This design was run with modified .lib files in place of the original ASAP7 PDK's. Gate delays, capacitances and power were changed (see the excerpt below), so these are not the results of the original ASAP7. The PDK's .lef, .gds and wire RC files are unchanged.

## src/rtl/adc_osr_receiver_if.sv

```systemverilog
// rtl/adc_osr_receiver_if.sv - frame-sum output stream between the OSR receiver and its consumer
interface adc_osr_receiver_if #(
  parameter int ACC_BITS = 20
);
  logic [ACC_BITS-1:0] data_out;
  logic                data_valid_out;
  logic                data_ready_in;

  modport master (
    output data_out,
    output data_valid_out,
    input  data_ready_in
  );

  modport slave (
    input  data_out,
    input  data_valid_out,
    output data_ready_in
  );
endinterface

```

## src/rtl/adc_osr_receiver.sv

```systemverilog
// rtl/adc_osr_receiver.sv - sums 1/4/16/64/256 SAR results per frame; optional OSR_SKIP_FIRST_EN drops first sample after reset
module adc_osr_receiver #(
  parameter int RESULT_BITS = 12,
  parameter int ACC_BITS    = 20
) (
  input  logic                   clk,
  input  logic                   rst,
  input  logic [RESULT_BITS-1:0] result_in,
  input  logic                   conv_finished_strobe_in,
  input  logic [2:0]             osr_mode_in,
  adc_osr_receiver_if.master     out_if,
  output logic                   overrun_out
);

  typedef enum logic {IDLE, ACCUM} state_t;

  state_t              state;
  logic                strobe_q;
  logic [2:0]          mode_q;
  logic [8:0]          cnt;
  logic [ACC_BITS-1:0] acc;
  logic                accept;
  logic                skip;
  logic                take;
  logic                last;
  logic [8:0]          frame_n;
  logic [ACC_BITS-1:0] sum;

  function automatic logic [8:0] frame_len(input logic [2:0] m);
    case (m)
      3'd1:    frame_len = 9'd4;
      3'd2:    frame_len = 9'd16;
      3'd3:    frame_len = 9'd64;
      3'd4:    frame_len = 9'd256;
      default: frame_len = 9'd1;
    endcase
  endfunction

  assign accept = conv_finished_strobe_in & ~strobe_q;

`ifdef OSR_SKIP_FIRST_EN
  logic skip_done;
  assign skip = ~skip_done;
`else
  assign skip = 1'b0;
`endif

  assign take = accept & ~skip;

  // The first sample of a frame uses the live mode; later samples use the latched one.
  always_comb begin
    frame_n = frame_len((state == IDLE) ? osr_mode_in : mode_q);
    sum     = ((state == IDLE) ? '0 : acc) + {{(ACC_BITS-RESULT_BITS){1'b0}}, result_in};
    last    = ((cnt + 9'd1) == frame_n);
  end

  always_ff @(posedge clk or posedge rst) begin
    if (rst) begin
      state                 <= IDLE;
      strobe_q              <= 1'b1;
      mode_q                <= 3'd0;
      cnt                   <= 9'd0;
      acc                   <= '0;
      out_if.data_out       <= '0;
      out_if.data_valid_out <= 1'b0;
      overrun_out           <= 1'b0;
`ifdef OSR_SKIP_FIRST_EN
      skip_done             <= 1'b0;
`endif
    end else begin
      strobe_q <= conv_finished_strobe_in;
`ifdef OSR_SKIP_FIRST_EN
      if (accept) skip_done <= 1'b1;
`endif
      if (take) begin
        if (state == IDLE) mode_q <= osr_mode_in;
        if (last) begin
          acc   <= '0;
          cnt   <= 9'd0;
          state <= IDLE;
        end else begin
          acc   <= sum;
          cnt   <= cnt + 9'd1;
          state <= ACCUM;
        end
      end

      // A completing frame wins over a handshake; overwriting unread data is an overrun.
      if (take && last) begin
        out_if.data_out       <= sum;
        out_if.data_valid_out <= 1'b1;
        if (out_if.data_valid_out && !out_if.data_ready_in) overrun_out <= 1'b1;
      end else if (out_if.data_valid_out && out_if.data_ready_in) begin
        out_if.data_valid_out <= 1'b0;
      end
    end
  end

endmodule
```

## src/flat_wrapper.sv

```systemverilog
// flat-port wrapper written by rule: the top's interface ports become plain ports
module adc_osr_receiver_flat 
#(
  parameter int RESULT_BITS = 12,
  parameter int ACC_BITS    = 20
)
  (clk, rst, result_in, conv_finished_strobe_in, osr_mode_in, overrun_out, out_if_data_out, out_if_data_valid_out, out_if_data_ready_in);
  adc_osr_receiver_if #(.ACC_BITS(ACC_BITS)) out_if_i ();
  input  logic clk;
  input  logic rst;
  input  logic [RESULT_BITS-1:0] result_in;
  input  logic conv_finished_strobe_in;
  input  logic [2:0] osr_mode_in;
  output logic overrun_out;
  output wire logic [$bits(out_if_i.data_out)-1:0] out_if_data_out;
  output wire logic [$bits(out_if_i.data_valid_out)-1:0] out_if_data_valid_out;
  input wire logic [$bits(out_if_i.data_ready_in)-1:0] out_if_data_ready_in;
  assign out_if_data_out = out_if_i.data_out;
  assign out_if_data_valid_out = out_if_i.data_valid_out;
  assign out_if_i.data_ready_in = out_if_data_ready_in;
  adc_osr_receiver #(.RESULT_BITS(RESULT_BITS), .ACC_BITS(ACC_BITS)) u_core (.clk(clk), .rst(rst), .result_in(result_in), .conv_finished_strobe_in(conv_finished_strobe_in), .osr_mode_in(osr_mode_in), .out_if(out_if_i), .overrun_out(overrun_out));
endmodule
```

## config.mk

```make
export PLATFORM = asap7
export DESIGN_NAME = adc_osr_receiver_flat
export DESIGN_NICKNAME = d
export VERILOG_FILES = /design/src/rtl/adc_osr_receiver_if.sv /design/src/rtl/adc_osr_receiver.sv /design/src/flat_wrapper.sv
export SDC_FILE = /design/constraint.sdc
export NUM_CORES = 1
export LEC_CHECK = 0
export BC_NLDM_LIB_FILES = /design/modified/asap7sc7p5t_AO_RVT_FF_nldm_211120.lib /design/modified/asap7sc7p5t_INVBUF_RVT_FF_nldm_220122.lib /design/modified/asap7sc7p5t_OA_RVT_FF_nldm_211120.lib /design/modified/asap7sc7p5t_SIMPLE_RVT_FF_nldm_211120.lib /design/modified/asap7sc7p5t_SEQ_RVT_FF_nldm_220123.lib
export BUFFER_PORTS_ARGS = -buffer_cell BUFx3_ASAP7_75t_R
export CORE_MARGIN = 0.5
export CORE_UTILIZATION = 60
export CORNER = BC
export DETAILED_ROUTE_END_ITERATION = 10
export PLACE_DENSITY = 0.91
export SLEW_MARGIN = 20
export SYNTH_ARGS = -nofsm -noshare
export SYNTH_HDL_FRONTEND = slang
export SYNTH_SLANG_ARGS = --single-unit
```

## constraint.sdc

```tcl
# times in ps, capacitances in fF
create_clock -name clk -period 835 [get_ports clk]
set_input_delay 167 -clock clk [delete_from_list [all_inputs] [get_ports clk]]
set_output_delay 167 -clock clk [all_outputs]
set_load 2 [all_outputs]
```

## asap7_excerpts/config.mk

```make
# From asap7/config.mk (excerpt)
# A value set with ?= is a default, which the design's own settings replace.
export DONT_USE_CELLS          = *x1p*_ASAP7* *xp*_ASAP7*
export DONT_USE_CELLS          += SDF* ICG*
export PLACE_DENSITY ?= 0.60
export MIN_ROUTING_LAYER       ?= M2
export MIN_CLK_ROUTING_LAYER   ?= M4
export MAX_ROUTING_LAYER       ?= M7
```

## asap7_excerpts/tech.lef

```lef
# From asap7/lef/asap7_tech_1x_201209.lef (excerpt)
LAYER M1
  TYPE ROUTING ;
  DIRECTION VERTICAL ;
  PITCH 0.036 ;
  WIDTH 0.018 ;
END M1
LAYER M2
  TYPE ROUTING ;
  DIRECTION HORIZONTAL ;
  WIDTH 0.018 ;
  PITCH 0.045 0.036 ;
END M2
LAYER M3
  TYPE ROUTING ;
  DIRECTION VERTICAL ;
  PITCH 0.036 ;
  WIDTH 0.018 ;
END M3
LAYER M4
  TYPE ROUTING ;
  DIRECTION HORIZONTAL ;
  PITCH 0.048 ;
  WIDTH 0.024 ;
END M4
LAYER M5
  TYPE ROUTING ;
  DIRECTION VERTICAL ;
  PITCH 0.048 ;
  WIDTH 0.024 ;
END M5
LAYER M6
  TYPE ROUTING ;
  DIRECTION HORIZONTAL ;
  PITCH 0.064 ;
  WIDTH 0.032 ;
END M6
LAYER M7
  TYPE ROUTING ;
  DIRECTION VERTICAL ;
  PITCH 0.064 ;
  WIDTH 0.032 ;
  TYPE ROUTING ;
  DIRECTION VERTICAL ;
END M7
# From asap7/lef/asap7sc7p5t_28_R_1x_220121a.lef (excerpt)
SITE asap7sc7p5t
  CLASS CORE ;
  SIZE 0.054 BY 0.270 ;
END asap7sc7p5t
```

## asap7_excerpts/setRC.tcl

```tcl
# From asap7/setRC.tcl (excerpt)
# kohm/um and fF/um, for estimates until the routed wires are extracted.
set_layer_rc -layer M2 -resistance 4.62311E-02 -capacitance 1.84542E-01
set_layer_rc -layer M3 -resistance 3.63251E-02 -capacitance 1.53955E-01
set_layer_rc -layer M4 -resistance 2.03083E-02 -capacitance 1.89434E-01
set_layer_rc -layer M5 -resistance 1.93005E-02 -capacitance 1.71593E-01
set_layer_rc -layer M6 -resistance 1.18619E-02 -capacitance 1.76146E-01
set_layer_rc -layer M7 -resistance 1.25311E-02 -capacitance 1.47030E-01
set_wire_rc -signal -resistance 3.23151E-02 -capacitance 1.73323E-01
set_wire_rc -clock -resistance 5.13971E-02 -capacitance 1.44549E-01
```

## asap7_excerpts/modified/cells.lib

```liberty
/* Modified .lib (not the original ASAP7 values) */
/* Excerpt of the modified library that the flow read. Cells: for some kinds of gate, the type with
   the most instances after synthesis of the first run. It also covers part of the worst setup path
   after layout of the first run. Delay tables are given for some arcs of that path, cut to the rows
   and columns near its slews and loads. Where several tables fit an arc's edges, the slowest sets
   its delay; tables that set no delay on this path are left out. The other tables are samples, cut
   to their first index points. Units and nominal conditions, the same in each file, are given once.
   Everything else is left out. */
/* /design/modified/asap7sc7p5t_AO_RVT_FF_nldm_211120.lib (modified) */
library (asap7sc7p5t_AO_RVT_FF_nldm_211120) {
  delay_model : table_lookup;
  capacitive_load_unit (1,ff);
  leakage_power_unit : "1pW";
  time_unit : "1ps";
  voltage_unit : "1V";
  nom_voltage : 0.77;
  lu_table_template (delay_template_7x7_x1) {
    variable_1 : input_net_transition;
    variable_2 : total_output_net_capacitance;
  }
  cell (AO21x1_ASAP7_75t_R) {
    area : 0.08748;
    leakage_power () {
      value : 84.4756;
    }
    pin (Y) {
      direction : output;
      function : "(A1 * A2) + (B)";
    }
    pin (A1) {
      direction : input;
      capacitance : 0.508407;
    }
    pin (A2) {
      direction : input;
      capacitance : 0.520022;
    }
    pin (B) {
      direction : input;
      capacitance : 0.52026;
    }
  }
  cell (AO221x1_ASAP7_75t_R) {
    area : 0.1458;
    pin (Y) {
      direction : output;
      function : "(A1 * A2) + (B1 * B2) + (C)";
      timing () {
        related_pin : "C";
        timing_sense : positive_unate;
        timing_type : combinational;
        when : "(A1 * !A2 * !B1 * !B2)";
        cell_rise (delay_template_7x7_x1) {
          index_1 ("10, 20");
          index_2 ("1.44, 2.88");
          values ( \
            "18.9095, 23.2941", \
            "21.9379, 26.3361" \
          );
        }
      }
    }
    pin (A1) {
      direction : input;
      capacitance : 0.430006;
    }
    pin (A2) {
      direction : input;
      capacitance : 0.401974;
    }
    pin (B1) {
      direction : input;
      capacitance : 0.467757;
    }
    pin (B2) {
      direction : input;
      capacitance : 0.440821;
    }
    pin (C) {
      direction : input;
      capacitance : 0.438218;
    }
  }
}
/* /design/modified/asap7sc7p5t_INVBUF_RVT_FF_nldm_220122.lib (modified) */
library (asap7sc7p5t_INVBUF_RVT_FF_nldm_211120) {
  lu_table_template (delay_template_7x7_x1) {
    variable_1 : input_net_transition;
    variable_2 : total_output_net_capacitance;
  }
  cell (BUFx2_ASAP7_75t_R) {
    area : 0.0729;
    leakage_power () {
      value : 72.1922;
    }
    pin (Y) {
      direction : output;
      function : "A";
    }
    pin (A) {
      direction : input;
      capacitance : 0.496256;
    }
  }
  cell (BUFx3_ASAP7_75t_R) {
    area : 0.08748;
    pin (Y) {
      direction : output;
      function : "A";
      timing () {
        related_pin : "A";
        timing_sense : positive_unate;
        timing_type : combinational;
        cell_fall (delay_template_7x7_x1) {
          index_1 ("20, 40");
          index_2 ("23.04, 46.08, 92.16");
          values ( \
            "45.6183, 68.8701, 115.291", \
            "52.0798, 75.3438, 121.715" \
          );
        }
      }
    }
    pin (A) {
      direction : input;
      capacitance : 0.596421;
    }
  }
  cell (INVx1_ASAP7_75t_R) {
    area : 0.04374;
    leakage_power () {
      value : 27.7238;
    }
    pin (Y) {
      direction : output;
      function : "!A";
      timing () {
        related_pin : "A";
        timing_sense : negative_unate;
        timing_type : combinational;
        cell_rise (delay_template_7x7_x1) {
          index_1 ("5, 10, 20");
          index_2 ("0.72, 1.44, 2.88");
          values ( \
            "7.46469, 10.303, 15.861", \
            "9.58895, 12.72, 18.2529", \
            "12.5952, 16.7542, 23.3077" \
          );
        }
      }
    }
    pin (A) {
      direction : input;
      capacitance : 0.704227;
    }
  }
}
/* /design/modified/asap7sc7p5t_OA_RVT_FF_nldm_211120.lib (modified) */
library (asap7sc7p5t_OA_RVT_FF_nldm_211120) {
  lu_table_template (delay_template_7x7_x1) {
    variable_1 : input_net_transition;
    variable_2 : total_output_net_capacitance;
  }
  power_lut_template (power_template_7x7_x1) {
    variable_1 : input_transition_time;
    variable_2 : total_output_net_capacitance;
  }
  cell (OA211x2_ASAP7_75t_R) {
    area : 0.11664;
    pin (Y) {
      direction : output;
      function : "(A1 * B * C) + (A2 * B * C)";
      timing () {
        related_pin : "A2";
        timing_sense : positive_unate;
        timing_type : combinational;
        cell_rise (delay_template_7x7_x1) {
          index_1 ("10, 20");
          index_2 ("1.44, 2.88");
          values ( \
            "28.7614, 32.8524", \
            "32.8118, 36.875" \
          );
        }
      }
    }
    pin (A1) {
      direction : input;
      capacitance : 0.514108;
    }
    pin (A2) {
      direction : input;
      capacitance : 0.541898;
    }
    pin (B) {
      direction : input;
      capacitance : 0.415166;
    }
    pin (C) {
      direction : input;
      capacitance : 0.424898;
    }
  }
  cell (OA21x2_ASAP7_75t_R) {
    area : 0.10206;
    leakage_power () {
      value : 121.945;
    }
    pin (Y) {
      direction : output;
      function : "(A1 * B) + (A2 * B)";
      internal_power () {
        related_pin : "B";
        when : "(!A1 * A2)";
        rise_power (power_template_7x7_x1) {
          index_1 ("5, 10");
          index_2 ("1.44, 2.88");
          values ( \
            "0.26532, 0.277598", \
            "0.25811, 0.269574" \
          );
        }
      }
    }
    pin (A1) {
      direction : input;
      capacitance : 0.587439;
    }
    pin (A2) {
      direction : input;
      capacitance : 0.616065;
    }
    pin (B) {
      direction : input;
      capacitance : 0.604505;
    }
  }
}
/* /design/modified/asap7sc7p5t_SIMPLE_RVT_FF_nldm_211120.lib (modified) */
library (asap7sc7p5t_SIMPLE_RVT_FF_nldm_250407) {
  lu_table_template (delay_template_7x7) {
    variable_1 : input_net_transition;
    variable_2 : total_output_net_capacitance;
  }
  power_lut_template (power_template_7x7) {
    variable_1 : input_transition_time;
    variable_2 : total_output_net_capacitance;
  }
  cell (AND2x2_ASAP7_75t_R) {
    area : 0.08748;
    cell_leakage_power : 56.6615;
    leakage_power () {
      value : 56.6615;
    }
    pin (Y) {
      direction : output;
      function : "(A * B)";
    }
    pin (A) {
      direction : input;
      capacitance : 0.63339;
    }
    pin (B) {
      direction : input;
      capacitance : 0.646252;
    }
  }
  cell (AND5x1_ASAP7_75t_R) {
    area : 0.11664;
    pin (Y) {
      direction : output;
      function : "(A * B * C * D * E)";
      timing () {
        related_pin : "D";
        timing_sense : positive_unate;
        timing_type : combinational;
        cell_rise (delay_template_7x7) {
          index_1 ("10, 20, 40");
          index_2 ("5.76, 11.52");
          values ( \
            "77.3184, 105.52", \
            "79.6619, 107.828", \
            "83.413, 111.674" \
          );
        }
      }
    }
    pin (A) {
      direction : input;
      capacitance : 0.633675;
    }
    pin (B) {
      direction : input;
      capacitance : 0.583564;
    }
    pin (C) {
      direction : input;
      capacitance : 0.581981;
    }
    pin (D) {
      direction : input;
      capacitance : 0.58162;
    }
    pin (E) {
      direction : input;
      capacitance : 0.627654;
    }
  }
  cell (FAx1_ASAP7_75t_R) {
    area : 0.20412;
    cell_leakage_power : 100.347;
    leakage_power () {
      value : 100.347;
    }
    pin (CON) {
      direction : output;
      function : "(!A * !B) + (!A * !CI) + (!B * !CI)";
      timing () {
        related_pin : "B";
        timing_sense : negative_unate;
        timing_type : combinational;
        when : "(!A * CI)";
        cell_rise (delay_template_7x7) {
          index_1 ("10, 20");
          index_2 ("1.44, 2.88, 5.76");
          values ( \
            "24.6529, 33.8467, 51.8911", \
            "28.2512, 37.5111, 55.6577" \
          );
        }
      }
    }
    pin (SN) {
      direction : output;
      function : "(A * B * !CI) + (A * !B * CI) + (!A * B * CI) + (!A * !B * !CI)";
    }
    pin (A) {
      direction : input;
      capacitance : 2.06371;
    }
    pin (B) {
      direction : input;
      capacitance : 2.2644;
    }
    pin (CI) {
      direction : input;
      capacitance : 1.6678;
    }
  }
  cell (NAND2x1_ASAP7_75t_R) {
    area : 0.08748;
    cell_leakage_power : 46.0044;
    leakage_power () {
      value : 46.0044;
    }
    pin (Y) {
      direction : output;
      function : "(!A) + (!B)";
      timing () {
        related_pin : "A";
        timing_sense : negative_unate;
        timing_type : combinational;
        cell_rise (delay_template_7x7) {
          index_1 ("5, 10, 20");
          index_2 ("0.72, 1.44, 2.88");
          values ( \
            "8.45288, 10.6353, 14.8777", \
            "10.2394, 12.4349, 16.7062", \
            "13.4008, 16.0131, 20.4528" \
          );
        }
      }
    }
    pin (A) {
      direction : input;
      capacitance : 1.2732;
    }
    pin (B) {
      direction : input;
      capacitance : 1.27505;
    }
  }
  cell (NOR2x1_ASAP7_75t_R) {
    area : 0.08748;
    cell_leakage_power : 51.3776;
    leakage_power () {
      value : 51.3776;
    }
    pin (Y) {
      direction : output;
      function : "(!A * !B)";
      timing () {
        related_pin : "A";
        timing_sense : negative_unate;
        timing_type : combinational;
        cell_rise (delay_template_7x7) {
          index_1 ("5, 10");
          index_2 ("0.72, 1.44, 2.88");
          values ( \
            "7.82545, 10.0042, 14.2655", \
            "9.23107, 11.4793, 15.762" \
          );
        }
      }
    }
    pin (A) {
      direction : input;
      capacitance : 1.28554;
    }
    pin (B) {
      direction : input;
      capacitance : 1.30294;
    }
  }
  cell (OR2x2_ASAP7_75t_R) {
    area : 0.08748;
    cell_leakage_power : 99.3231;
    leakage_power () {
      value : 99.3231;
    }
    pin (Y) {
      direction : output;
      function : "(A) + (B)";
      timing () {
        related_pin : "B";
        timing_sense : positive_unate;
        timing_type : combinational;
        cell_fall (delay_template_7x7) {
          index_1 ("20, 40, 80, 160");
          index_2 ("1.44, 2.88, 5.76, 11.52");
          values ( \
            "28.628, 31.9923, 37.6627, 47.6437", \
            "34.991, 38.478, 44.2525, 54.3745", \
            "43.7751, 47.4374, 53.3536, 63.542", \
            "55.9579, 59.9869, 66.1917, 76.5678" \
          );
        }
      }
    }
    pin (A) {
      direction : input;
      capacitance : 0.442072;
    }
    pin (B) {
      direction : input;
      capacitance : 0.440472;
    }
  }
  cell (TIEHIx1_ASAP7_75t_R) {
    area : 0.04374;
    cell_leakage_power : 0.821604;
    leakage_power () {
      value : 0.821604;
    }
    pin (H) {
      direction : output;
      function : "1";
    }
  }
  cell (XNOR2x2_ASAP7_75t_R) {
    area : 0.16038;
    cell_leakage_power : 115.774;
    leakage_power () {
      value : 115.774;
    }
    pin (Y) {
      direction : output;
      function : "(A * B) + (!A * !B)";
      timing () {
        related_pin : "A";
        timing_sense : non_unate;
        timing_type : combinational;
        cell_rise (delay_template_7x7) {
          index_1 ("10, 20, 40");
          index_2 ("1.44, 2.88");
          values ( \
            "29.3335, 32.3791", \
            "32.0433, 35.085", \
            "35.943, 38.9842" \
          );
        }
      }
      internal_power () {
        related_pin : "B";
        rise_power (power_template_7x7) {
          index_1 ("5, 10");
          index_2 ("1.44, 2.88, 5.76");
          values ( \
            "1.61439, 1.63986, 1.66149", \
            "1.59897, 1.62292, 1.64586" \
          );
        }
      }
    }
    pin (A) {
      direction : input;
      capacitance : 1.0606;
    }
    pin (B) {
      direction : input;
      capacitance : 0.994053;
    }
  }
}
/* /design/modified/asap7sc7p5t_SEQ_RVT_FF_nldm_220123.lib (modified) */
library (asap7sc7p5t_SEQ_RVT_FF_nldm_220123) {
  lu_table_template (delay_template_7x7) {
    variable_1 : input_net_transition;
    variable_2 : total_output_net_capacitance;
  }
  power_lut_template (passive_power_template_7x1) {
    variable_1 : input_transition_time;
  }
  cell (DFFASRHQNx1_ASAP7_75t_R) {
    area : 0.37908;
    leakage_power () {
      value : 137.283;
    }
    pin (QN) {
      direction : output;
      function : "IQN";
      timing () {
        related_pin : "CLK";
        timing_sense : non_unate;
        timing_type : rising_edge;
        cell_fall (delay_template_7x7) {
          index_1 ("40, 80, 160");
          index_2 ("0.72, 1.44, 2.88");
          values ( \
            "80.1123, 87.0788, 98.3213", \
            "89.9254, 96.8834, 108.132", \
            "102.807, 109.73, 120.95" \
          );
        }
      }
    }
    pin (CLK) {
      direction : input;
      capacitance : 0.387427;
      internal_power () {
        when : "(!D * !RESETN * !SETN * !QN)";
        rise_power (passive_power_template_7x1) {
          index_1 ("5, 10");
          values ( \
            "0.458265, 0.451634" \
          );
        }
      }
    }
    pin (D) {
      direction : input;
      capacitance : 0.48004;
    }
    pin (RESETN) {
      direction : input;
      capacitance : 0.61824;
    }
    pin (SETN) {
      direction : input;
      capacitance : 0.896634;
    }
    ff (IQN,IQNN) {
      clear : "!SETN";
      clocked_on : "CLK";
      next_state : "!D";
      preset : "!RESETN";
    }
  }
}
```

Results with the modified .lib:
== Cells and area after synthesis of the first run, for the excerpt's cell types ==
Instances and area
  INVx1: count 59, area of all instances 2.581 µm²
  DFFASRHQNx1: count 56, area of all instances 21.228 µm²
  AND2x2: count 37, area of all instances 3.237 µm²
  OA21x2: count 32, area of all instances 3.266 µm²
  XNOR2x2: count 30, area of all instances 4.811 µm²
  BUFx2: count 29, area of all instances 2.114 µm²
  AO21x1: count 27, area of all instances 2.362 µm²
  NOR2x1: count 24, area of all instances 2.100 µm²
  OR2x2: count 24, area of all instances 2.100 µm²
  NAND2x1: count 21, area of all instances 1.837 µm²
  OA211x2: count 11, area of all instances 1.283 µm²
  AO221x1: count 10, area of all instances 1.458 µm²
  BUFx3: count 2, area of all instances 0.175 µm²
  FAx1: count 1, area of all instances 0.204 µm²
  AND5x1: count 1, area of all instances 0.117 µm²
  TIEHIx1: count 1, area of all instances 0.044 µm²
  other types (26): count 111, area of all instances 13.938 µm²
  all cells: count 476, area of all instances 62.854 µm²

== Worst setup path after layout of the first run, arc by arc ==
Loads are pin plus wire capacitance. Wire resistance can move a delay away from a plain table lookup.
Start of the path
  path kind: flip-flop to flip-flop
  launch clock arrival: 54.4 ps
Arc by arc
  DFFASRHQNx1: arc CLK -> QN, edges rise -> fall, wire delay to the input 0.0 ps, slew at the input 40.7 ps, fanout 2, output load 1.29 fF, cell delay 85.8 ps
  BUFx3: arc A -> Y, edges fall -> fall, wire delay to the input 0.1 ps, slew at the input 32.0 ps, fanout 29, output load 26.07 fF, cell delay 48.9 ps
  OR2x2: arc B -> Y, edges fall -> fall, wire delay to the input 3.7 ps, slew at the input 67.3 ps, fanout 4, output load 3.83 fF, cell delay 46.4 ps
  OR2x2: arc B -> Y, edges fall -> fall, wire delay to the input 0.2 ps, slew at the input 21.8 ps, fanout 2, output load 3.02 fF, cell delay 32.8 ps
  FAx1: arc B -> CON, edges fall -> rise, wire delay to the input 0.2 ps, slew at the input 17.3 ps, fanout 3, output load 2.64 fF, cell delay 34.9 ps
  AND2x2: arc B -> Y, edges rise -> rise, wire delay to the input 0.2 ps, slew at the input 55.7 ps, fanout 2, output load 1.14 fF, cell delay 41.5 ps
  OA211x2: arc A2 -> Y, edges rise -> rise, wire delay to the input 0.0 ps, slew at the input 15.3 ps, fanout 1, output load 0.63 fF, cell delay 28.6 ps
  AO221x1: arc C -> Y, edges rise -> rise, wire delay to the input 0.1 ps, slew at the input 13.6 ps, fanout 2, output load 1.92 fF, cell delay 21.4 ps
  AO21x1: arc A1 -> Y, edges rise -> rise, wire delay to the input 0.2 ps, slew at the input 20.4 ps, fanout 4, output load 3.78 fF, cell delay 25.5 ps
  AND5x1: arc D -> Y, edges rise -> rise, wire delay to the input 0.5 ps, slew at the input 28.6 ps, fanout 2, output load 2.10 fF, cell delay 63.3 ps
  OA21x2: arc A2 -> Y, edges rise -> rise, wire delay to the input 0.1 ps, slew at the input 35.3 ps, fanout 3, output load 3.37 fF, cell delay 36.4 ps
  XNOR2x2: arc A -> Y, edges rise -> rise, wire delay to the input 0.2 ps, slew at the input 21.3 ps, fanout 1, output load 0.75 fF, cell delay 30.8 ps
  OA21x2: arc A2 -> Y, edges rise -> rise, wire delay to the input 0.1 ps, slew at the input 9.3 ps, fanout 1, output load 0.68 fF, cell delay 21.5 ps
End of the path
  arrival time: 577.9 ps
  required time: 868.9 ps
  slack: 291.0 ps

Results with the modified .lib:
==> flow_metrics.env, run 1 <==
export IMPL_drt_total_wl_microns=1103
export IMPL_cp_data_required_time_ps=869
export IMPL_max_clock_freq_ghz=1.838
export IMPL_crit_path_end_kind="flop"
export IMPL_antenna_left=0
export IMPL_placed_area_sq_um=67.83
export IMPL_status="completed"
export IMPL_grt_use_total_pct=11.13
export IMPL_arrival_ps=578
export IMPL_grt_pass1_vias=3868
export IMPL_fp_dieW_microns=11.24
export IMPL_placed_cells=610
export IMPL_synth_ff_type="DFFASRHQNx1"
export IMPL_initial_utilization_pct=61.98
export IMPL_path_clk_slew_ps=41
export IMPL_vias=4324
export IMPL_setup_violations=0
export IMPL_die_area_sq_um=126.2
export IMPL_intPower_mw=0.4320
export IMPL_io_buffers=40
export IMPL_io_pins=41
export IMPL_rsz0062_at_grt="false"
export IMPL_vias_per_cell=6.997
export IMPL_share_comb_of_total_power_pct=56.1
export IMPL_worstPathMaxFanout=29
export IMPL_cts_setup_buffers=0
export IMPL_die_h_microns=11.24
export IMPL_cts_resized=0
export IMPL_htreeDepth=2
export IMPL_grt_max_degree=57
export IMPL_grt_pass1_wl_microns=1812
export IMPL_cp_cell_sequence="BUFx3 -> OR2x2 -> OR2x2 -> FAx1 -> AND2x2 -> OA211x2 -> AO221x1 -> AO21x1 -> AND5x1 -> OA21x2 -> XNOR2x2 -> OA21x2"
export IMPL_layout_nets=563
export IMPL_fin_cells=618
export IMPL_power_density_nw_per_um2=9313
export IMPL_worstSetupPathType="flop to flop"
export IMPL_async_reset_ff_share_pct=100.0
export IMPL_switching_share_pct=32.47
export IMPL_post_synth_top_count_cell="INVx1"
export IMPL_yosysUniqueCellTypes=42
export IMPL_p_total_mw=0.6397
export IMPL_drv_slew=0
export IMPL_syn_avg_cell_area_sq_um=0.1320
export IMPL_grt_overflow=0
export IMPL_hold_path_class="flop to flop"
export IMPL_synthTopCellsByArea="DFFASRHQNx1 34%, XNOR2x2 7.7%, OA21x2 5.2%"
export IMPL_synth_comb_area_leader="compound AO/OA/AOI/OAI gates"
export IMPL_ctsHoldBuffers=0
export IMPL_fin_tns_setup_ps=0
export IMPL_first_pass_iters=4
export IMPL_final_layout_size_suffix_gt1_share_pct=37.87
export IMPL_tightest_slew_ps=210.0
export IMPL_dp_hpwl_microns=809.8
export IMPL_cpPeakStageDelay_ps=86
export IMPL_wl_m2_microns=406
export IMPL_core_region_area_sq_um=101.4
export IMPL_ir_worst_vdd_mv=3.071
export IMPL_power_frac_seq_pct=35.5
export IMPL_cts_root_buffer="BUFx2"
export IMPL_synth_adder_area_share_pct=0.5335
export IMPL_synth_xor_area_share_pct=10.74
export IMPL_relSlewSlack_pct=34.39
export IMPL_clk_path_buf_depth=2
export IMPL_yosys_area_top_type="DFFASRHQNx1"
export IMPL_start_kind="flop"
export IMPL_cts_tree="built"
export IMPL_fin_crit_ps=544.0
export IMPL_finish_utilization_pct=67.73
export IMPL_cts_num_sinks=56
export IMPL_synth_compound_area_share_pct=23.31
export IMPL_synth_simple_area_share_pct=22.01
export IMPL_cts_buffers=5
export IMPL_maxCapViolations=0
export IMPL_fin_crit_sh_pct=65.15
export IMPL_fin_skew_ps=5.937
export IMPL_ys_ff_latch=56
export IMPL_synth_area_sq_um=62.85
export IMPL_clock_latency_ps=56
export IMPL_hold_violations=0
export IMPL_power_switching_mw=0.2077
export IMPL_synth_top_area_share_pct=33.77
export IMPL_cp_slowest_cell="DFFASRHQNx1"
export IMPL_synthesis_instances=476
export IMPL_synthTopCellsByCount="59 x INVx1, 56 x DFFASRHQNx1, 37 x AND2x2, 32 x OA21x2, 30 x XNOR2x2"
export IMPL_syn_to_final_growth_pct=9.279
export IMPL_routed_wl_m3_microns=560
export IMPL_placement_rows=37
export IMPL_finish_instance_area_sq_um=68.69
export IMPL_remaining_drc_errors=0
export IMPL_p_leak_nw=34.10
export IMPL_wl_per_cell_microns=1.785
export IMPL_ys_warn_count=1
export IMPL_pwr_share_clk_pct=8.4
export IMPL_gp_congestion=0.5817
export IMPL_dr_first_iter_drc_count=114
export IMPL_synth_seq_area_share_pct=33.77
export IMPL_insertedDiodeCount=0
export IMPL_wl_m4_microns=123
[cell usage in the layout (no fill, tap or decap), types with 3 or more instances in the layout]
cell type and instances:
INVx1 58, OR3x1 15, NAND3x1 3, TIEHIx1 56, BUFx3 43, XNOR2x2 30, OR4x1 6, AO21x1 27
OA21x2 32, OR2x2 24, XOR2x2 11, NOR3x1 4, OAI22x1 9, AOI21x1 13, AND2x2 37, OAI21x1 6
AND3x1 11, AO32x1 3, OA211x2 11, BUFx2 5, AO221x1 10, DFFASRHQNx1 56, NOR2x1 24, NAND2x1 21
AO22x1 8
[state kept, by name, summed over array words and instances, names as in the netlist]
name / count
u_core.acc: 20
u_core.state: 1
u_core.overrun_out: 1
u_core.cnt: 9
u_core.out_if.data_valid_out: 1
u_core.strobe_q: 1
u_core.mode_q: 3
u_core.out_if.data_out: 20
[power groups by stage]
stage	Clock, mW	Combinational (mW)	Sequential [mW]
floorplan	0	0.342	0.212
global placement	0	0.351	0.229
detailed placement	0	0.356	0.230
CTS	0.0536	0.357	0.226
global route	0.0557	0.372	0.230
finish	0.0538	0.359	0.227
[metrics by stage]
step	worst slack (ps)	hold WS (ps)
floorplan	249.6	61.33
global placement	277.0	62.99
detailed placement	268.2	63.01
CTS	291.8	64.42
global route	276.0	66.84
finish	291.0	64.68
[metal layers]
metal | up-vias | share of wire [%] | GRT usage, %
M7 | - | 0 | 0
M6 | 0 | 0 | 0
M5 | 0 | 1.1 | 1.538
M4 | 21 | 11 | 1.715
M3 | 265 | 51 | 22.75
M2 | 2385 | 37 | 28.41
M1 | 1653 | - | -
[layout make-up]
class / instances / area (sq um)
clock buffer: 7 / 0.7727
clock inverter: 1 / 0.08748
fill: 512 / 32.73
inverter: 60 / 2.654
multi-input combinational: 321 / 35.58
sequential: 56 / 21.23
tap: 74 / 2.158
tie: 56 / 2.449
timing repair buffer: 43 / 3.762
[path summary, 6_finish.rpt]
path	startpoint	endpoint	slack [ps]	depth (start not counted)
worst max-delay path	u_core.state	u_core.out_if.data_out[18]	291	12
worst min-delay path	u_core.overrun_out	u_core.overrun_out	65	1
worst max register to register	u_core.state	u_core.out_if.data_out[18]	291	12
worst min register to register	u_core.overrun_out	u_core.overrun_out	65	1
max in group asynchronous	rst	u_core.strobe_q	594	2
min in group asynchronous	rst	u_core.cnt[5]	127	2
[worst max-delay path: cells and delay by family (launching register included)]
kind	cells	cell delay (ps)
adders and majority gates	1	35
and+or+nand+nor	4	184
xor gates and xnor gates	1	31
AOI/OAI and AO/OA	5	133
DFF	1	86
buffers and inverters	1	49
[cell families after synthesis]
| group | Yosys count |
|---|---|
| compound gates | 127 |
| xor+xnor | 42 |
| fa+ha+maj | 2 |
| buf+inv | 98 |
| flops | 56 |
| other cells | 1 |
| simple gates | 150 |
Power figures use the tool's default switching activity.
==> run 2: changes to the inputs <==
--- a/config.mk
+++ b/config.mk
@@ -8,10 +8,10 @@
 export BC_NLDM_LIB_FILES = /design/modified/asap7sc7p5t_AO_RVT_FF_nldm_211120.lib /design/modified/asap7sc7p5t_INVBUF_RVT_FF_nldm_220122.lib /design/modified/asap7sc7p5t_OA_RVT_FF_nldm_211120.lib /design/modified/asap7sc7p5t_SIMPLE_RVT_FF_nldm_211120.lib /design/modified/asap7sc7p5t_SEQ_RVT_FF_nldm_220123.lib
 export BUFFER_PORTS_ARGS = -buffer_cell BUFx3_ASAP7_75t_R
 export CORE_MARGIN = 0.5
-export CORE_UTILIZATION = 60
+export CORE_UTILIZATION = 55
 export CORNER = BC
 export DETAILED_ROUTE_END_ITERATION = 10
-export PLACE_DENSITY = 0.91
+export PLACE_DENSITY = 0.88
 export SLEW_MARGIN = 20
 export SYNTH_ARGS = -nofsm -noshare
 export SYNTH_HDL_FRONTEND = slang
==> constraint.sdc (replaced) <==
# times in ps, capacitances in fF
create_clock -name clk -period 480 [get_ports clk]
set_input_delay 96 -clock clk [delete_from_list [all_inputs] [get_ports clk]]
set_output_delay 96 -clock clk [all_outputs]
set_load 2 [all_outputs]
Results with the modified .lib:
==> flow_metrics.env, run 2 (synthesis gave the netlist of run 1 again) <==
export IMPL_status="completed"
export IMPL_cts_tree="built"
export IMPL_relSlewSlack_pct=54.59
export IMPL_dr_first_iter_drc_count=118
export IMPL_critical_path_top_delay_family="simple AND/OR/NAND/NOR gates"
export IMPL_antenna_left=0
export IMPL_hold_violations=0
export IMPL_r2r_cells=11
export IMPL_initial_utilization_pct=56.11
export IMPL_fp_dieW_microns=11.69
export IMPL_final_layout_size_suffix_gt1_share_pct=40.60
export IMPL_largestRegisters="u_core.acc (20), u_core.out_if.data_out (20), u_core.cnt (9)"
export IMPL_finish_utilization_pct=63.41
export IMPL_worst_slack_ps=6.554
export IMPL_worstPathMaxFanout=4
export IMPL_startpoint="u_core.state"
export IMPL_whs_path_depth=1
export IMPL_dp_hpwl_microns=857.5
export IMPL_clk_path_buf_depth=2
export IMPL_layout_nets=583
export IMPL_pre_cts_ws_ps=1.373
export IMPL_tightest_slew_ps=145.3
export IMPL_start_kind="flop"
export IMPL_fin_skew_ps=4.185
export IMPL_remaining_drc_errors=0
export IMPL_final_cell_mix="59 x BUFx3, 58 x INVx1, 56 x DFFASRHQNx1, 56 x TIEHIx1, 36 x AND2x2"
export IMPL_clock_latency_ps=57
export IMPL_drt_total_wl_microns=1151
export IMPL_p_total_mw=1.140
export IMPL_cp_slowest_cell="DFFASRHQNx1"
export IMPL_ctsHoldBuffers=0
export IMPL_hold_path_class="input port to flop"
export IMPL_grt_pass1_wl_microns=1863
export IMPL_grt_use_total_pct=10.37
export IMPL_cts_buffers=5
export IMPL_worstHoldStart="conv_finished_strobe_in"
export IMPL_cts_num_sinks=56
export IMPL_die_h_microns=11.69
export IMPL_insertedDiodeCount=0
export IMPL_vias=4474
export IMPL_crit_path_end_kind="flop"
export IMPL_gp_congestion=0.5516
export IMPL_path_depth=11
export IMPL_vias_per_cell=6.969
export IMPL_placed_area_sq_um=69.65
export IMPL_setup_violations=0
export IMPL_maxCapViolations=0
export IMPL_cpPeakStageDelay_ps=94
export IMPL_grt_max_degree=57
export IMPL_ir_worst_vdd_mv=6.115
export IMPL_io_pins=41
export IMPL_rsz0062_at_grt="false"
export IMPL_finish_instance_area_sq_um=71.03
export IMPL_wl_per_cell_microns=1.793
export IMPL_fin_crit_ps=473.4
export IMPL_layout_commonest_cell="BUFx3"
export IMPL_die_area_sq_um=136.7
export IMPL_first_pass_iters=4
export IMPL_io_buffers=40
export IMPL_htreeDepth=2
export IMPL_p_leak_nw=36.17
export IMPL_worstSetupPathType="flop to flop"
export IMPL_path_clk_slew_ps=26
export IMPL_cp_data_required_time_ps=516
export IMPL_fin_tns_setup_ps=0
export IMPL_arrival_ps=509
export IMPL_grt_pass1_vias=4163
export IMPL_drv_slew=0
export IMPL_power_density_nw_per_um2=16050
export IMPL_grt_overflow=0
export IMPL_core_region_area_sq_um=112.0
export IMPL_cp_cell_sequence="OR2x2 -> OR2x2 -> FAx1 -> AND2x2 -> OA211x2 -> AO221x1 -> AO21x2 -> AND5x2 -> OA21x2 -> XNOR2x2 -> OA21x2"
export IMPL_r2r_start="u_core.state"
export IMPL_syn_to_final_growth_pct=13.01
export IMPL_placement_rows=39
export IMPL_max_clock_freq_ghz=2.112
export IMPL_cts_root_buffer="BUFx4"
export IMPL_path_buf_inv=0
export IMPL_fin_crit_sh_pct=98.63
## run 2: changes by cell type in the layout (fill, tap and decap cells not counted), moves of 3 or more
cell	change
BUFx6f	+3
BUFx2	-4
BUFx4	+5
BUFx3	+16
## run 2: layer usage
layer	vias up	routed length [microns]	track usage [%]
M1	1693	-	-
M6	0	0	0
M7	-	0	0
M2	2473	404	24.84
M4	19	134	2.002
M3	289	596	22.05
M5	0	15	1.702
## run 2: worst reg2reg max path, stage by stage (launching register included)
cell and delay, ps:
DFFASRHQNx1 94, OR2x2 40, OR2x2 33, FAx1 34
AND2x2 37, OA211x2 29, AO221x1 21, AO21x2 26
AND5x2 50, OA21x2 35, XNOR2x2 32, OA21x2 22
## run 2: area by class of cell
type | count | area (sq um)
tie | 56 | 2.449
sequential | 56 | 21.23
inverter | 60 | 2.654
clock buffer | 7 | 0.8602
fill | 580 | 40.98
multi-input combinational | 321 | 35.84
timing repair buffer | 63 | 5.672
clock inverter | 1 | 0.05832
tap | 78 | 2.274
## run 2: through the flow
step                      cells  hold slack, ps
after floorplan             531           61.33
after global placement      630           63.55
after detailed placement    630           65.11
after CTS                   638           27.97
after global routing        642           25.58
final                       642           29.35
## run 2: path summary, 6_finish.rpt
check / end / slack [ps]
hold reg to reg: u_core.overrun_out / 66
setup reg to reg: u_core.out_if.data_out[18] / 7
setup / recovery: u_core.out_if.data_out[18] / 7
min in group asynchronous: u_core.cnt[4] / 56
max in group asynchronous: u_core.strobe_q / 335
hold / removal: u_core.strobe_q / 29
## run 2: report_power, final
| part | switching (mW) | total [mW] | internal, mW |
|---|---|---|---|
| logic | 0.260 | 0.666 | 0.406 |
| clock network | 0.0475 | 0.0963 | 0.0487 |
| registers | 0.0576 | 0.378 | 0.320 |
| total | 0.365 | 1.14 | 0.775 |
## run 2: what timing repair did
action	4_1_cts	5_1_grt
cloned	0	1
pin swaps	0	4
setup buffers	0	3
resized for setup	1	5
endpoints found under the setup margin	9	12
==> run 3: changes to the inputs <==
--- a/config.mk
+++ b/config.mk
@@ -8,10 +8,11 @@
 export BC_NLDM_LIB_FILES = /design/modified/asap7sc7p5t_AO_RVT_FF_nldm_211120.lib /design/modified/asap7sc7p5t_INVBUF_RVT_FF_nldm_220122.lib /design/modified/asap7sc7p5t_OA_RVT_FF_nldm_211120.lib /design/modified/asap7sc7p5t_SIMPLE_RVT_FF_nldm_211120.lib /design/modified/asap7sc7p5t_SEQ_RVT_FF_nldm_220123.lib
 export BUFFER_PORTS_ARGS = -buffer_cell BUFx3_ASAP7_75t_R
 export CORE_MARGIN = 0.5
-export CORE_UTILIZATION = 55
+export CORE_UTILIZATION = 60
 export CORNER = BC
 export DETAILED_ROUTE_END_ITERATION = 10
-export PLACE_DENSITY = 0.88
+export MAX_ROUTING_LAYER = M5
+export PLACE_DENSITY = 0.91
 export SLEW_MARGIN = 20
 export SYNTH_ARGS = -nofsm -noshare
 export SYNTH_HDL_FRONTEND = slang
==> constraint.sdc (replaced) <==
# times in ps, capacitances in fF
create_clock -name clk -period 450 [get_ports clk]
set_input_delay 90 -clock clk [delete_from_list [all_inputs] [get_ports clk]]
set_output_delay 90 -clock clk [all_outputs]
set_load 2 [all_outputs]
Results with the modified .lib:
==> flow_metrics.env, run 3 (synthesis gave the netlist of run 1 again) <==
export IMPL_grt_overflow=0
export IMPL_final_layout_size_suffix_gt1_share_pct=42.88
export IMPL_rsz0062_at_grt="true"
export IMPL_relSlewSlack_pct=60.67
export IMPL_final_seq_area_sq_um=21.23
export IMPL_htreeDepth=2
export IMPL_multiInputGateArea_sq_um=35.95
export IMPL_power_density_nw_per_um2=16970
export IMPL_crit_path_end_kind="flop"
export IMPL_arrival_ps=483
export IMPL_initial_utilization_pct=61.98
export IMPL_vias_per_cell=6.919
export IMPL_gp_congestion=0.6169
export IMPL_hold_path_class="input port to asynchronous set/reset pin"
export IMPL_insertedDiodeCount=0
export IMPL_drt_total_wl_microns=1198
export IMPL_antenna_left=0
export IMPL_placed_cells=642
export IMPL_clock_latency_ps=55
export IMPL_ir_worst_vdd_mv=5.306
export IMPL_p_total_mw=1.232
export IMPL_fp_dieW_microns=11.24
export IMPL_remaining_drc_errors=0
export IMPL_vias=4546
export IMPL_layout_nets=602
export IMPL_cts_root_buffer="BUFx2"
export IMPL_maxCapViolations=0
export IMPL_ctsHoldBuffers=0
export IMPL_r2r_start="u_core.state"
export IMPL_nFillCells=507
export IMPL_r2r_cells=11
export IMPL_start_kind="flop"
export IMPL_hold_violations=0
export IMPL_cts_tree="built"
export IMPL_setup_violations=0
export IMPL_grt_max_degree=56
export IMPL_fin_crit_ps=447.9
export IMPL_first_pass_iters=4
export IMPL_max_clock_freq_ghz=2.233
export IMPL_fin_crit_sh_pct=99.53
export IMPL_path_clk_slew_ps=40
export IMPL_layout_commonest_cell="BUFx3"
export IMPL_largestRegisters="u_core.acc (20), u_core.out_if.data_out (20), u_core.cnt (9)"
export IMPL_io_pins=41
export IMPL_grt_use_total_pct=15.18
export IMPL_pre_cts_ws_ps=0.9354
export IMPL_io_buffers=40
export IMPL_fin_skew_ps=4.949
export IMPL_grt_pass1_vias=4093
export IMPL_fin_cells=657
export IMPL_worstPathMaxFanout=8
export IMPL_core_region_area_sq_um=101.4
export IMPL_die_area_sq_um=126.2
export IMPL_worst_slack_ps=2.105
export IMPL_p_leak_nw=37.79
export IMPL_dp_hpwl_microns=891.8
export IMPL_cts_buffers=5
export IMPL_clk_path_buf_depth=2
export IMPL_ff2ff_setup_slack_ps=2
export IMPL_syn_to_final_growth_pct=15.52
export IMPL_cp_data_required_time_ps=485
export IMPL_r2r_end="u_core.out_if.data_out[18]"
export IMPL_grt_pass1_wl_microns=1905
export IMPL_tightest_slew_ps=125.9
export IMPL_worstSetupPathType="flop to flop"
export IMPL_final_cell_mix="78 x BUFx3, 57 x INVx1, 56 x DFFASRHQNx1, 56 x TIEHIx1, 35 x AND2x2"
export IMPL_placement_rows=37
export IMPL_drv_slew=0
export IMPL_wl_per_cell_microns=1.823
export IMPL_die_h_microns=11.24
export IMPL_cts_num_sinks=56
export IMPL_dr_first_iter_drc_count=111
export IMPL_status="completed"
[run 3: changes by cell type in the layout (fill, tap and decap cells not counted), sizes merged]
cell	delta
BUF	+19
[run 3: per-layer routing]
layer	global-route usage, %	wire length (microns)	up-vias
M3	24.88	628	305
M1	-	-	1732
M2	27.88	411	2485
M4	2.168	143	24
M5	1.839	16	0
M7	-	0	-
M6	-	0	0
[run 3: area by class of cell]
type / count / area share, %
clock inverters: 1 / 0.08032
flip-flops and latches: 56 / 29.24
tie cells: 56 / 3.373
multi-input cells: 321 / 49.52
repair buffers: 82 / 10.16
clock buffers: 7 / 0.9839
well taps: 74 / 2.972
inverters: 60 / 3.675
[run 3: worst max-delay path by stage]
stage / from / endpoint / slack, ps / cells after the start
floorplan: u_core.state / u_core.out_if.data_out[18] / -48 / 15
global placement: result_in[0] / u_core.out_if.data_out[18] / 9 / 12
detailed placement: u_core.state / u_core.out_if.data_out[5] / 0.9 / 10
CTS: u_core.state / u_core.out_if.data_out[17] / 0.3 / 10
global route: u_core.state / u_core.out_if.data_out[18] / -8 / 11
finish: u_core.state / u_core.out_if.data_out[18] / 2 / 11
[run 3: timing repair]
item	4_1_cts	5_1_grt
setup buffers	6	0
resized for setup	1	9
endpoints found under the setup margin	14	15
pin swaps	2	6
hold endpoints to repair	0	0
cloned	0	1
[run 3: critical path, stage by stage, from the launching register on]
cell         delay, ps
DFFASRHQNx1         92
BUFx3               34
OR2x2               31
FAx1                30
AND2x2              36
OA211x2             28
AO221x1             21
AO21x2              24
AND5x2              46
OA21x2              31
XNOR2x2             30
OA21x2              22
[run 3: where the power goes]
part | switching (mW) | internal (mW) | leakage (nW)
Clock | 0.0498 | 0.0397 | 0.461
Combinational | 0.289 | 0.455 | 32.7
Sequential | 0.0559 | 0.342 | 4.66
[run 3: per-stage QoR]
| stage | instance area (sq um) | TNS [ps] | util, % | hold slack, ps |
|---|---|---|---|---|
| after floorplan | 66.27 | -195.4 | - | 61.33 |
| after global placement | 70.93 | 0 | 69.94 | 64.17 |
| after detailed placement | 70.93 | 0 | 69.94 | 65.28 |
| after CTS | 72.26 | 0 | 71.25 | 11.55 |
| after global routing | 72.61 | -23.13 | 71.59 | 9.363 |
| final | 72.61 | 0 | 71.59 | 11.32 |
